<file path="config.mk">
export PLATFORM = asap7
export DESIGN_NAME = proc_feeder
export DESIGN_NICKNAME = d
export VERILOG_FILES = /design/src/rtl/proc_feeder.sv
export SDC_FILE = /design/constraint.sdc
export NUM_CORES = 1
export LEC_CHECK = 0
export ABC_AREA = 1
export BUFFER_PORTS_ARGS = -buffer_cell BUFx2_ASAP7_75t_R
export CORE_MARGIN = 1
export CORE_UTILIZATION = 30
export CORNER = TC
export CTS_CLUSTER_SIZE = 10
export DETAILED_ROUTE_END_ITERATION = 7
export SYNTH_ARGS = -nofsm -noshare
export SYNTH_HDL_FRONTEND = slang
export SYNTH_SLANG_ARGS = --single-unit
export TNS_END_PERCENT = 100
</file>
<file path="constraint.sdc">
# times in ps, capacitances in fF
create_clock -name clk_i -period 1280 [get_ports clk_i]
set_clock_uncertainty 15 [all_clocks]
set_input_delay 128 -clock clk_i [delete_from_list [all_inputs] [get_ports clk_i]]
set_output_delay 128 -clock clk_i [all_outputs]
set_load 5 [all_outputs]
</file>
<file path="src/rtl/proc_feeder.sv">
// Instruction sequencer for the 9-bit mv/mvi/add/sub processor: holds a small
// program memory and drives Run/DIN one instruction at a time, advancing on Done.
module proc_feeder #(
    parameter int unsigned AW      = 4,
    parameter int unsigned TIMEOUT = 7
) (
    input  logic          clk_i,
    input  logic          rst_i,
    input  logic          start_i,
    input  logic          load_en_i,
    input  logic [AW-1:0] load_addr_i,
    input  logic [8:0]    load_data_i,
    input  logic [AW:0]   prog_len_i,
    output logic [8:0]    din_o,
    output logic          run_o,
    input  logic          done_i,
    output logic          busy_o,
    output logic          finished_o,
    output logic          error_o,
    output logic [AW-1:0] pc_o,
    output logic [AW:0]   instr_count_o
);

    localparam int unsigned DEPTH = 1 << AW;
    localparam int unsigned WW    = 9;
    localparam int unsigned PW    = AW + 1;
    localparam int unsigned TW    = $clog2(TIMEOUT + 1);
    // Last watchdog value before expiry: ERR then lands TIMEOUT cycles after ISSUE.
    localparam logic [TW-1:0] WD_LAST = TW'(TIMEOUT - 2);

    typedef enum logic [2:0] {
        S_IDLE, S_CHECK, S_ISSUE, S_DATA, S_WAIT, S_FINISH, S_ERR
    } state_e;

    state_e        state_q, state_d;
    logic [WW-1:0] mem_q [DEPTH];
    logic [PW-1:0] len_q, len_d;
    logic [PW-1:0] pc_q, pc_d;
    logic [PW-1:0] cnt_q, cnt_d;
    logic [TW-1:0] wd_q, wd_d;
    logic          err_q, err_d;
    logic [WW-1:0] din_q, din_d;
    logic          run_q, run_d;
    logic          busy_q, busy_d;
    logic          fin_q, fin_d;

    logic [PW-1:0] pc_inc1, pc_inc2, pc_adv;
    logic [WW-1:0] word_cur, word_nxt;
    logic [2:0]    op;
    logic          is_mvi, idle_like, start_ok, load_ok;

    assign pc_inc1   = pc_q + PW'(1);
    assign pc_inc2   = pc_q + PW'(2);
    assign word_cur  = mem_q[pc_q[AW-1:0]];
    assign word_nxt  = mem_q[pc_inc1[AW-1:0]];
    assign op        = word_cur[8:6];
    assign is_mvi    = (op == 3'b001);
    assign pc_adv    = is_mvi ? pc_inc2 : pc_inc1;
    assign idle_like = (state_q == S_IDLE) || (state_q == S_FINISH) || (state_q == S_ERR);
    assign start_ok  = start_i && idle_like;
    assign load_ok   = load_en_i && idle_like;

    always_comb begin
        state_d = state_q;
        len_d   = len_q;
        pc_d    = pc_q;
        cnt_d   = cnt_q;
        wd_d    = wd_q;
        err_d   = err_q;
        case (state_q)
            S_IDLE, S_FINISH, S_ERR: begin
                state_d = S_IDLE;
                if (start_ok) begin
                    len_d = prog_len_i;
                    pc_d  = '0;
                    cnt_d = '0;
                    err_d = 1'b0;
                    if (prog_len_i == '0) begin
                        state_d = S_FINISH;
                    end else if (prog_len_i > PW'(DEPTH)) begin
                        state_d = S_ERR;
                    end else begin
                        state_d = S_CHECK;
                    end
                end
            end
            // Illegal opcodes never complete, and mvi needs its data word in range.
            S_CHECK: begin
                if (op[2]) begin
                    state_d = S_ERR;
                end else if (is_mvi && (pc_inc1 >= len_q)) begin
                    state_d = S_ERR;
                end else begin
                    state_d = S_ISSUE;
                end
            end
            S_ISSUE: begin
                wd_d    = '0;
                state_d = is_mvi ? S_DATA : S_WAIT;
            end
            S_DATA, S_WAIT: begin
                if (done_i) begin
                    pc_d    = pc_adv;
                    cnt_d   = cnt_q + PW'(1);
                    state_d = (pc_adv >= len_q) ? S_FINISH : S_CHECK;
                end else if (wd_q == WD_LAST) begin
                    state_d = S_ERR;
                end else begin
                    wd_d    = wd_q + TW'(1);
                    state_d = S_WAIT;
                end
            end
            default: state_d = S_IDLE;
        endcase
        if (state_d == S_ERR) begin
            err_d = 1'b1;
        end
    end

    // Processor-facing outputs are registered copies of the next state's decode.
    always_comb begin
        run_d  = (state_d == S_ISSUE);
        fin_d  = (state_d == S_FINISH);
        busy_d = (state_d == S_CHECK) || (state_d == S_ISSUE) ||
                 (state_d == S_DATA)  || (state_d == S_WAIT);
        din_d  = '0;
        if (state_d == S_ISSUE) begin
            din_d = word_cur;
        end else if (state_d == S_DATA) begin
            din_d = word_nxt;
        end
    end

    always_ff @(posedge clk_i) begin
        if (rst_i) begin
            state_q <= S_IDLE;
            len_q   <= '0;
            pc_q    <= '0;
            cnt_q   <= '0;
            wd_q    <= '0;
            err_q   <= 1'b0;
            din_q   <= '0;
            run_q   <= 1'b0;
            busy_q  <= 1'b0;
            fin_q   <= 1'b0;
        end else begin
            state_q <= state_d;
            len_q   <= len_d;
            pc_q    <= pc_d;
            cnt_q   <= cnt_d;
            wd_q    <= wd_d;
            err_q   <= err_d;
            din_q   <= din_d;
            run_q   <= run_d;
            busy_q  <= busy_d;
            fin_q   <= fin_d;
        end
    end

    always_ff @(posedge clk_i) begin
        if (load_ok) begin
            mem_q[load_addr_i] <= load_data_i;
        end
    end

    assign din_o         = din_q;
    assign run_o         = run_q;
    assign busy_o        = busy_q;
    assign finished_o    = fin_q;
    assign error_o       = err_q;
    assign pc_o          = pc_q[AW-1:0];
    assign instr_count_o = cnt_q;

endmodule

</file>
==> impl_metrics.toml, run 1 <==
[power]
p_leak_uw = 0.147
vdd_drop_max_uv = 1570
powerDensity_mw_per_mm2 = 6230

[synthesis]
ys_ff_latch = 182
syn-mean-instance-area_um2 = 0.119
syn_nets = 1332
synth_cell_type_count = 34
ys_seq_area_share_pct = 34.1
yosys_warnings = 1
synthCells = 1309
syn_area_um2 = 156

[detailed_routing]
viasPerCell = 8.15
avgRoutedWirePerCell_um = 2.85
wl_m3_mm = 1.94
drt-initial-drc-count = 260
routed_wl_mm = 4.16
wl_m2_mm = 1.74
vias = 11900
drtPass1Iterations = 4
route.m4.wl_um = 441
ant_nets = 0
drc_errors = 0

[floorplan]
die_h_um = 24.8
initial_core_util_pct = 30.2
core_area_um2 = 516
rows = 84
dieArea_um2 = 615
die_w_um = 24.8
ios = 45

[layout]
final_common_cell = "AO21x1"
post-route-util_pct = 32.0
final_cell_area_um2 = 165
layout_common_cells = "AO21x1 (205), DFFHQNx1 (180), NAND2x1 (172), OA21x2 (136), INVx1 (127)"
drive_above_1_share_pct = 23.7
diodes = 0
synthToLayoutAreaGrowth_pct = 6.04
final_nets = 1303

[timing]
tightest_slew_ps = 255
fin_setup_tns_ps = 0
timing.fmax_mhz = 1400
finalCritPeriodShare_pct = 55.8
rsz0062_at_grt = "no"
finalSetupViolCount = 0
maxSlewViolCount = 0
period_needed_ps = 714
report.final.hold_viol_count = 0
slew_headroom_pct = 20.3
hold_ws_ps = 50.7

[run]
drv_cap = 0

[cts]
cts.sinks = 182
postCtsSetupBuffers = 0
clock_latency_ps = 83
hold_buffers = 0
cts_buffer_depth = 2
cts-root-buf = "BUFx8"
path_clk_slew_ps = 14
cts_tree = "done"
cts-buffers-inserted = 17
htreeDepth = 4
postCtsResizedCells = 0

[min_path]
hold_class = "reg -> reg"

[grt]
grt_max_degree = 74
grt_overflow = 0
grt_pass1_wl_mm = 6.05
grt_pass1_vias = 10300
grt_usage_pct = 8.05

[setup_path]
end_kind = "flip-flop"
worst_setup_path_start_kind = "flip-flop"
crit_arrival_ps = 771
cp_max_fo = 20
crit_type = "reg -> reg"
required_ps = 1337

[placed_design]
dp_hpwl_mm = 2.58
placed_area_um2 = 157
port_buffers = 44
place_congestion = 0.583

[status]
run_status = "complete, no violations"
-- cells in the mapped netlist, drive strengths merged --
| library cell | instances | area, um2 |
|---|---|---|
| AO21 | 205 | 17.9 |
| DFFHQN | 182 | 53.1 |
| NAND2 | 177 | 15.8 |
| OA21 | 136 | 13.9 |
| INV | 130 | 5.73 |
| BUF | 101 | 7.96 |
| AND3 | 70 | 6.12 |
| AOI21 | 63 | 7.35 |
| NOR2 | 57 | 5.16 |
| OAI21 | 43 | 5.02 |
| OA211 | 30 | 3.50 |
| AND2 | 21 | 1.84 |
| AO22 | 17 | 2.23 |
| OR3 | 17 | 1.49 |
| OA22 | 15 | 2.19 |
| AOI22 | 11 | 1.60 |
| AO221 | 8 | 1.17 |
| NAND3 | 8 | 1.28 |
| AO32 | 4 | 0.467 |
| NOR3 | 4 | 0.642 |
| XOR2 | 3 | 0.481 |
| OR4 | 2 | 0.204 |
| AOI221 | 1 | 0.204 |
| MAJ | 1 | 0.131 |
| OAI22 | 1 | 0.146 |
| OR2 | 1 | 0.0875 |
| XNOR2 | 1 | 0.160 |
-- final timing paths --
kind	startpoint	endpoint	slack, ps	cells past startpoint
hold / removal	error_o	error_o	51	2
setup / recovery	flip-flop	din_o[4]	566	16
hold reg to reg	error_o	error_o	51	2
setup reg to reg	flip-flop	din_o[4]	566	16
-- registers in the layout, indices dropped and copies added (netlist names), named ones only --
signal         flops
finished_o         1
state_q            3
pc_q               5
din_o              9
len_q              5
error_o            1
wd_q               3
run_o              1
mem_q            144
busy_o             1
instr_count_o      5
-- layout make-up --
type / count / area (um2)
clock buffer: 20 / 6.25
clock inverter: 12 / 2.17
fill: 2360 / 350
inverter: 130 / 5.74
multi-input combinational: 896 / 89.1
sequential: 182 / 53.1
tap: 168 / 4.90
timing repair buffer: 53 / 3.99
-- per-layer routing --
metal / vias to the layer above / global-route usage [%]
M7: - / 0
M6: 0 / 0
M5: 2 / 0.902
M4: 41 / 2.39
M3: 817 / 15.8
M2: 6655 / 19.9
M1: 4387 / -
-- power by group --
group          total (uW)  switching [uW]  leakage [uW]  internal (uW)
clock network         195            82.8        0.0118            112
logic                 451             230        0.0940            220
registers             384            69.4        0.0411            314
-- worst max-delay path, cell delays in order (launching register included) --
cell and delay, ps:
DFFHQNx1 152, INVx1 84, BUFx3 59, AOI21x1 25
OAI21x1 15, NAND2x1 16, NAND2x1 50, NAND2x2 59
NOR2x2 42, NAND2x1 26, AOI21x1 16, NOR2x1 14
NOR2x1 15, OAI21x1 15, AOI21x1 18, NAND2x2 39
OAI21x1 17
-- stage by stage --
step | worst slack [ps] | std cells | power [uW]
2_1_floorplan | 833 | 1309 | 789
3_3_place_gp | 600 | 1429 | 834
3_5_place_dp | 590 | 1429 | 836
4_1_cts | 582 | 1461 | 1030
5_1_grt | 549 | 1461 | 1060
6_report | 566 | 1461 | 1030
-- logic make-up (layout without fill, tap and decap cells) --
logic type                 after synthesis  in the layout  synth area share, %
and+or+nand+nor                        357            357                 20.9
buffers and inverters                  231            215                 8.79
AOI/OAI and AO/OA                      534            534                 35.7
DFF                                    182            182                 34.1
adders and majority gates                1              1               0.0842
xor gates and xnor gates                 4              4                0.412
Power figures use the tool's default switching activity.
==> run 2, diff against run 1 <==
==> constraint.sdc (replaced) <==
# times in ps, capacitances in fF
create_clock -name clk_i -period 730 [get_ports clk_i]
set_clock_uncertainty 15 [all_clocks]
set_input_delay 73 -clock clk_i [delete_from_list [all_inputs] [get_ports clk_i]]
set_output_delay 73 -clock clk_i [all_outputs]
set_load 5 [all_outputs]
==> run 2 against run 1 <==
  * First-iteration DRC count grew 10%
  * Non-clock buffer count grew 10
  * Core utilization grew 0.25 points
  * Final area grew 0.78%
  * Count of clock-buffer cells in the layout is the same
  * Hold slack lost 47 ps
  * Global-route usage grew 0.071 points
  * Combinational power grew 75%
  * Largest power group unchanged
==> impl_metrics.toml, run 2 (synthesis gave the netlist of run 1 again) <==
[run]
drv_cap = 0

[grt]
grt_overflow = 0
grt_pass1_wl_mm = 6.13
grt_usage_pct = 8.13
grt_pass1_vias = 10400
grt_max_degree = 74

[placed_design]
port_buffers = 44
dp_hpwl_mm = 2.62
place_congestion = 0.594

[setup_path]
cp_num_buf_inv = 1
slowest_stage = "BUFx3"
critPathMaxStageDelay_ps = 93
rrSetupSlack_ps = 116
crit_type = "reg -> reg"
crit_arrival_ps = 671
path_cells = "BUFx3 -> NOR2x1 -> OAI21x1 -> NAND3x1 -> NAND2x1 -> NAND2x1 -> NAND2x2 -> NOR2x2 -> NAND2x1 -> AOI21x1 -> NOR2x1 -> NOR2x1 -> OAI21x1 -> AOI21x1 -> NAND2x2 -> OAI21x1"
r2r-end = "din_o[4]"
crit_cells = 16
r2r_cells = 16
end_kind = "flip-flop"
required_ps = 787
crit_family = "simple AND/OR/NAND/NOR gates"
worst_setup_path_start_kind = "flip-flop"
cp_max_fo = 73

[detailed_routing]
ant_nets = 0
drt-initial-drc-count = 287
viasPerCell = 8.10
avgRoutedWirePerCell_um = 2.84
drc_errors = 0
vias = 11900
drtPass1Iterations = 4
routed_wl_mm = 4.18

[cts]
cts.sinks = 182
path_clk_slew_ps = 16
cts_tree = "done"
cts-buffers-inserted = 17
cts-root-buf = "BUFx8"
clock_latency_ps = 84
cts_buffer_depth = 2
htreeDepth = 4

[layout]
drive_above_1_share_pct = 24.3
register_area_um2 = 53.1
diodes = 0
final_nets = 1313
final_common_cell = "AO21x1"
multi_input_area_um2 = 89.1
num-fill-cells = 2354
synthToLayoutAreaGrowth_pct = 6.86
layout_common_cells = "AO21x1 (205), DFFHQNx1 (180), NAND2x1 (172), OA21x2 (136), INVx1 (127)"
top_register = "mem_q"
largest_reg_flops = 144

[timing]
maxSlewViolCount = 0
timing.fmax_mhz = 1630
tightest_slew_ps = 247
report.final.hold_viol_count = 0
fin_setup_tns_ps = 0
rsz0062_at_grt = "no"
finalSetupViolCount = 0
finalCritPeriodShare_pct = 84.1
slew_headroom_pct = 23.0
period_needed_ps = 614

[floorplan]
die_w_um = 24.8
die_h_um = 24.8
initial_core_util_pct = 30.2
ios = 45
dieArea_um2 = 615
rows = 84
core_area_um2 = 516

[min_path]
min_from = "prog_len_i[3]"
hold_class = "in -> reg"
min_to = "len_q[3]"
min_path_cells = 2

[power]
powerDensity_mw_per_mm2 = 10900
vdd_drop_max_uv = 3190
p_leak_uw = 0.148
p_total_uw = 1810

[status]
run_status = "complete, no violations"
[run 2: cell count changes in the layout (fill, tap and decap cells not counted), sizes merged]
cell,change
CKINVDC,+2
INV,-2
BUF,+10
[run 2: per-stage QoR]
stage | hold WS [ps] | worst slack, ps | instances | utilization, % | instance area (um2)
6_report | 4.17 | 116 | 1471 | 32.3 | 167
5_1_grt | 0.573 | 94.8 | 1471 | 32.3 | 167
4_1_cts | 0.207 | 125 | 1468 | 32.3 | 166
3_5_place_dp | 50.1 | 126 | 1435 | 30.5 | 157
3_3_place_gp | 50.4 | 137 | 1435 | 30.5 | 157
2_1_floorplan | 47.6 | 283 | 1309 | - | 156
[run 2: per-layer routing]
layer  share of wire, %  wire [um]  track usage [%]  vias to the layer above
M5                  1.0         42             1.05                        0
M6                    0          0                0                        0
M7                    0          0                0                        -
M2                   42       1770             20.5                     6666
M3                   46       1930             15.5                      796
M1                    -          -                -                     4407
M4                   10        436             2.42                       45
[run 2: cell type report]
class / instances / area share (%)
Multi-Input combinational cell: 896 / 53.5
Tap cell: 168 / 2.94
Sequential cell: 182 / 31.9
Clock buffer: 20 / 3.76
Inverter: 130 / 3.45
Clock inverter: 12 / 1.58
Timing Repair Buffer: 63 / 2.89
[run 2: worst max-delay path by stage]
stage | start | end
detailed placement | flip-flop | din_o[5]
floorplan | flip-flop | din_o[7]
finish | flip-flop | din_o[4]
global placement | flip-flop | din_o[4]
CTS | flip-flop | din_o[1]
global route | flip-flop | din_o[4]
[run 2: report_power, final]
part | internal [uW] | total, uW | switching, uW
combinational | 387 | 791 | 404
sequential | 551 | 673 | 122
clock | 196 | 343 | 147
total | 1130 | 1810 | 673
[run 2: repair_timing]
action | in CTS | in global routing
hold buffers | 1 | 3
resized for setup | 0 | 0
endpoints found under the setup margin | 0 | 0
endpoints found under the hold margin | 1 | 3
setup buffers | 0 | 0
[run 2: worst register-to-register path, stage delays in order, from the launching register on]
cell and delay [ps]:
DFFHQNx2 60, BUFx3 93, NOR2x1 60, OAI21x1 24, NAND3x1 14, NAND2x1 18
NAND2x1 50, NAND2x2 63, NOR2x2 42, NAND2x1 27, AOI21x1 14, NOR2x1 14
NOR2x1 15, OAI21x1 16, AOI21x1 18, NAND2x2 39, OAI21x1 23
==> run 3, diff against run 2 <==
==> constraint.sdc (replaced) <==
# times in ps, capacitances in fF
create_clock -name clk_i -period 600 [get_ports clk_i]
set_clock_uncertainty 15 [all_clocks]
set_input_delay 60 -clock clk_i [delete_from_list [all_inputs] [get_ports clk_i]]
set_output_delay 60 -clock clk_i [all_outputs]
set_load 5 [all_outputs]
==> run 3 against run 2 <==
  * The run now ends with negative setup slack unresolved
  * Final cell count up 1.1%
  * Die area unchanged
  * First-iteration DRC count down 11%
  * Maximum frequency up 1.7%
  * Clock power up 24%
  * Register-to-register slack worse by 120 ps
  * Count of clock-buffer cells in the layout down 1
  * Critical path depth up 1
  * Highest routed layer unchanged
==> impl_metrics.toml, run 3 (synthesis gave the netlist of run 1 again) <==
[detailed_routing]
ant_nets = 0
route.m4.wl_um = 410
drc_errors = 0
routed_wl_mm = 4.18
drtPass1Iterations = 4
drt-initial-drc-count = 254
wl_m2_mm = 1.73
viasPerCell = 8.03
wl_m3_mm = 1.99
avgRoutedWirePerCell_um = 2.81
vias = 11900

[layout]
final_cells = 1487
diodes = 0
final_common_cell = "AO21x1"
final_nets = 1329
synthToLayoutAreaGrowth_pct = 8.09
layout_common_cells = "AO21x1 (205), DFFHQNx1 (180), NAND2x1 (172), OA21x2 (136), INVx1 (127)"
num-fill-cells = 2323
top_register = "mem_q"
largest_reg_flops = 144
post-route-util_pct = 32.7
drive_above_1_share_pct = 25.2

[power]
powerDensity_mw_per_mm2 = 13200
vdd_drop_max_uv = 3960
p_leak_uw = 0.152
switching_share_pct = 37.2
clockPowerShare_pct = 19.1
pwr-share-comb_pct = 44.1
intPower_uw = 1390
p_sw_uw = 825
p_seq_share_pct = 36.8

[floorplan]
rows = 84
die_w_um = 24.8
die_h_um = 24.8
initial_core_util_pct = 30.2
ios = 45
dieArea_um2 = 615
core_area_um2 = 516

[cts]
cts_buffer_depth = 2
cts-root-buf = "BUFx8"
cts_tree = "done"
path_clk_slew_ps = 17
cts-buffers-inserted = 17
htreeDepth = 4
postCtsResizedCells = 0
clock_latency_ps = 84
cts.sinks = 182

[timing]
report.final.hold_viol_count = 0
period_needed_ps = 604
finalSetupViolCount = 3
tightest_slew_ps = 242
fin_setup_tns_ps = -7.06
rsz0062_at_grt = "no"
timing.fmax_mhz = 1660
fin_ws_ps = -3.74
maxSlewViolCount = 0
finalCritPeriodShare_pct = 101
slew_headroom_pct = 24.4

[setup_path]
path_cells = "BUFx6f -> NAND2x1 -> AOI21x1 -> AOI21x1 -> NAND2x1 -> NAND2x2 -> NOR2x2 -> NAND2x2 -> BUFx3 -> NAND2x1 -> AOI21x1 -> NOR2x1 -> NAND2x1 -> AOI21x1 -> OAI21x1 -> NAND2x1 -> OAI21x1"
required_ps = 649
crit_arrival_ps = 653
cp_max_fo = 73
crit_type = "reg -> reg"
end_kind = "flip-flop"
worst_setup_path_start_kind = "flip-flop"
cp_common_cell = "NAND2x1"
critPathMaxStageDelay_ps = 65
r2r_cells = 17
slowest_stage = "DFFHQNx2"

[placed_design]
dp_cells = 1446
dp_hpwl_mm = 2.63
port_buffers = 44
place_congestion = 0.579
pre_cts_ws_ps = 51.1

[grt]
grt_overflow = 0
grt_pass1_vias = 10300
top_usage_layer = "M2"
grt_max_degree = 74
grtUsagem2_pct = 20.1
m4_usage_pct = 2.16
use_m3_pct = 16.1
grt_pass1_wl_mm = 6.15
grt_usage_pct = 8.17

[run]
drv_cap = 0

[status]
run_status = "finished with violations"
violations = "negative setup slack"

[min_path]
min_path_cells = 3
hold_class = "in -> reg"
## run 3: metrics by stage
| step | area (um2) | hold WS (ps) | total power [uW] |
|---|---|---|---|
| finish | 168 | 4.71 | 2220 |
| global route | 168 | 2.77 | 2280 |
| CTS | 168 | 2.03 | 2210 |
| detailed placement | 159 | 50.3 | 1790 |
| global placement | 159 | 50.0 | 1780 |
| floorplan | 156 | 47.6 | 1680 |
## run 3: worst paths after layout
check                 start      end  slack [ps]
setup / recovery  flip-flop  error_o          -4
hold / removal        rst_i  wd_q[2]           5
setup reg to reg  flip-flop  error_o          -4
hold reg to reg     error_o  error_o          50
## run 3: area by class of cell
type	count	area, um2	area share (%)
sequential	182	53.1	31.5
multi-input combinational	896	89.1	52.9
inverter	130	5.74	3.41
timing repair buffer	79	6.47	3.84
clock inverter	13	2.96	1.76
tap	168	4.90	2.91
clock buffer	19	6.18	3.67
## run 3: power by group through the flow
stage	clock network, uW	logic [uW]	registers, uW
global placement	0	954	829
floorplan	0	875	807
detailed placement	0	960	827
global route	436	1020	826
CTS	426	965	815
finish	424	979	815
## run 3: timing repair
action,CTS,global route
endpoints found under the setup margin,0,8
setup buffers,0,3
endpoints found under the hold margin,7,0
hold buffers,6,0
## run 3: worst max-delay path: cells and delay by family, from the launching register on
kind                   cells  cell delay [ps]
flip-flops                 1               65
AO/OA/AOI/OAI              6              104
AND/OR/NAND/NOR            9              262
buffers and inverters      2               65
## run 3: routing by layer
metal	part of all wire (%)	vias up
M1	-	4439
M6	0	0
M7	0	-
M2	41	6659
M4	9.8	47
M3	48	791
M5	1.2	0
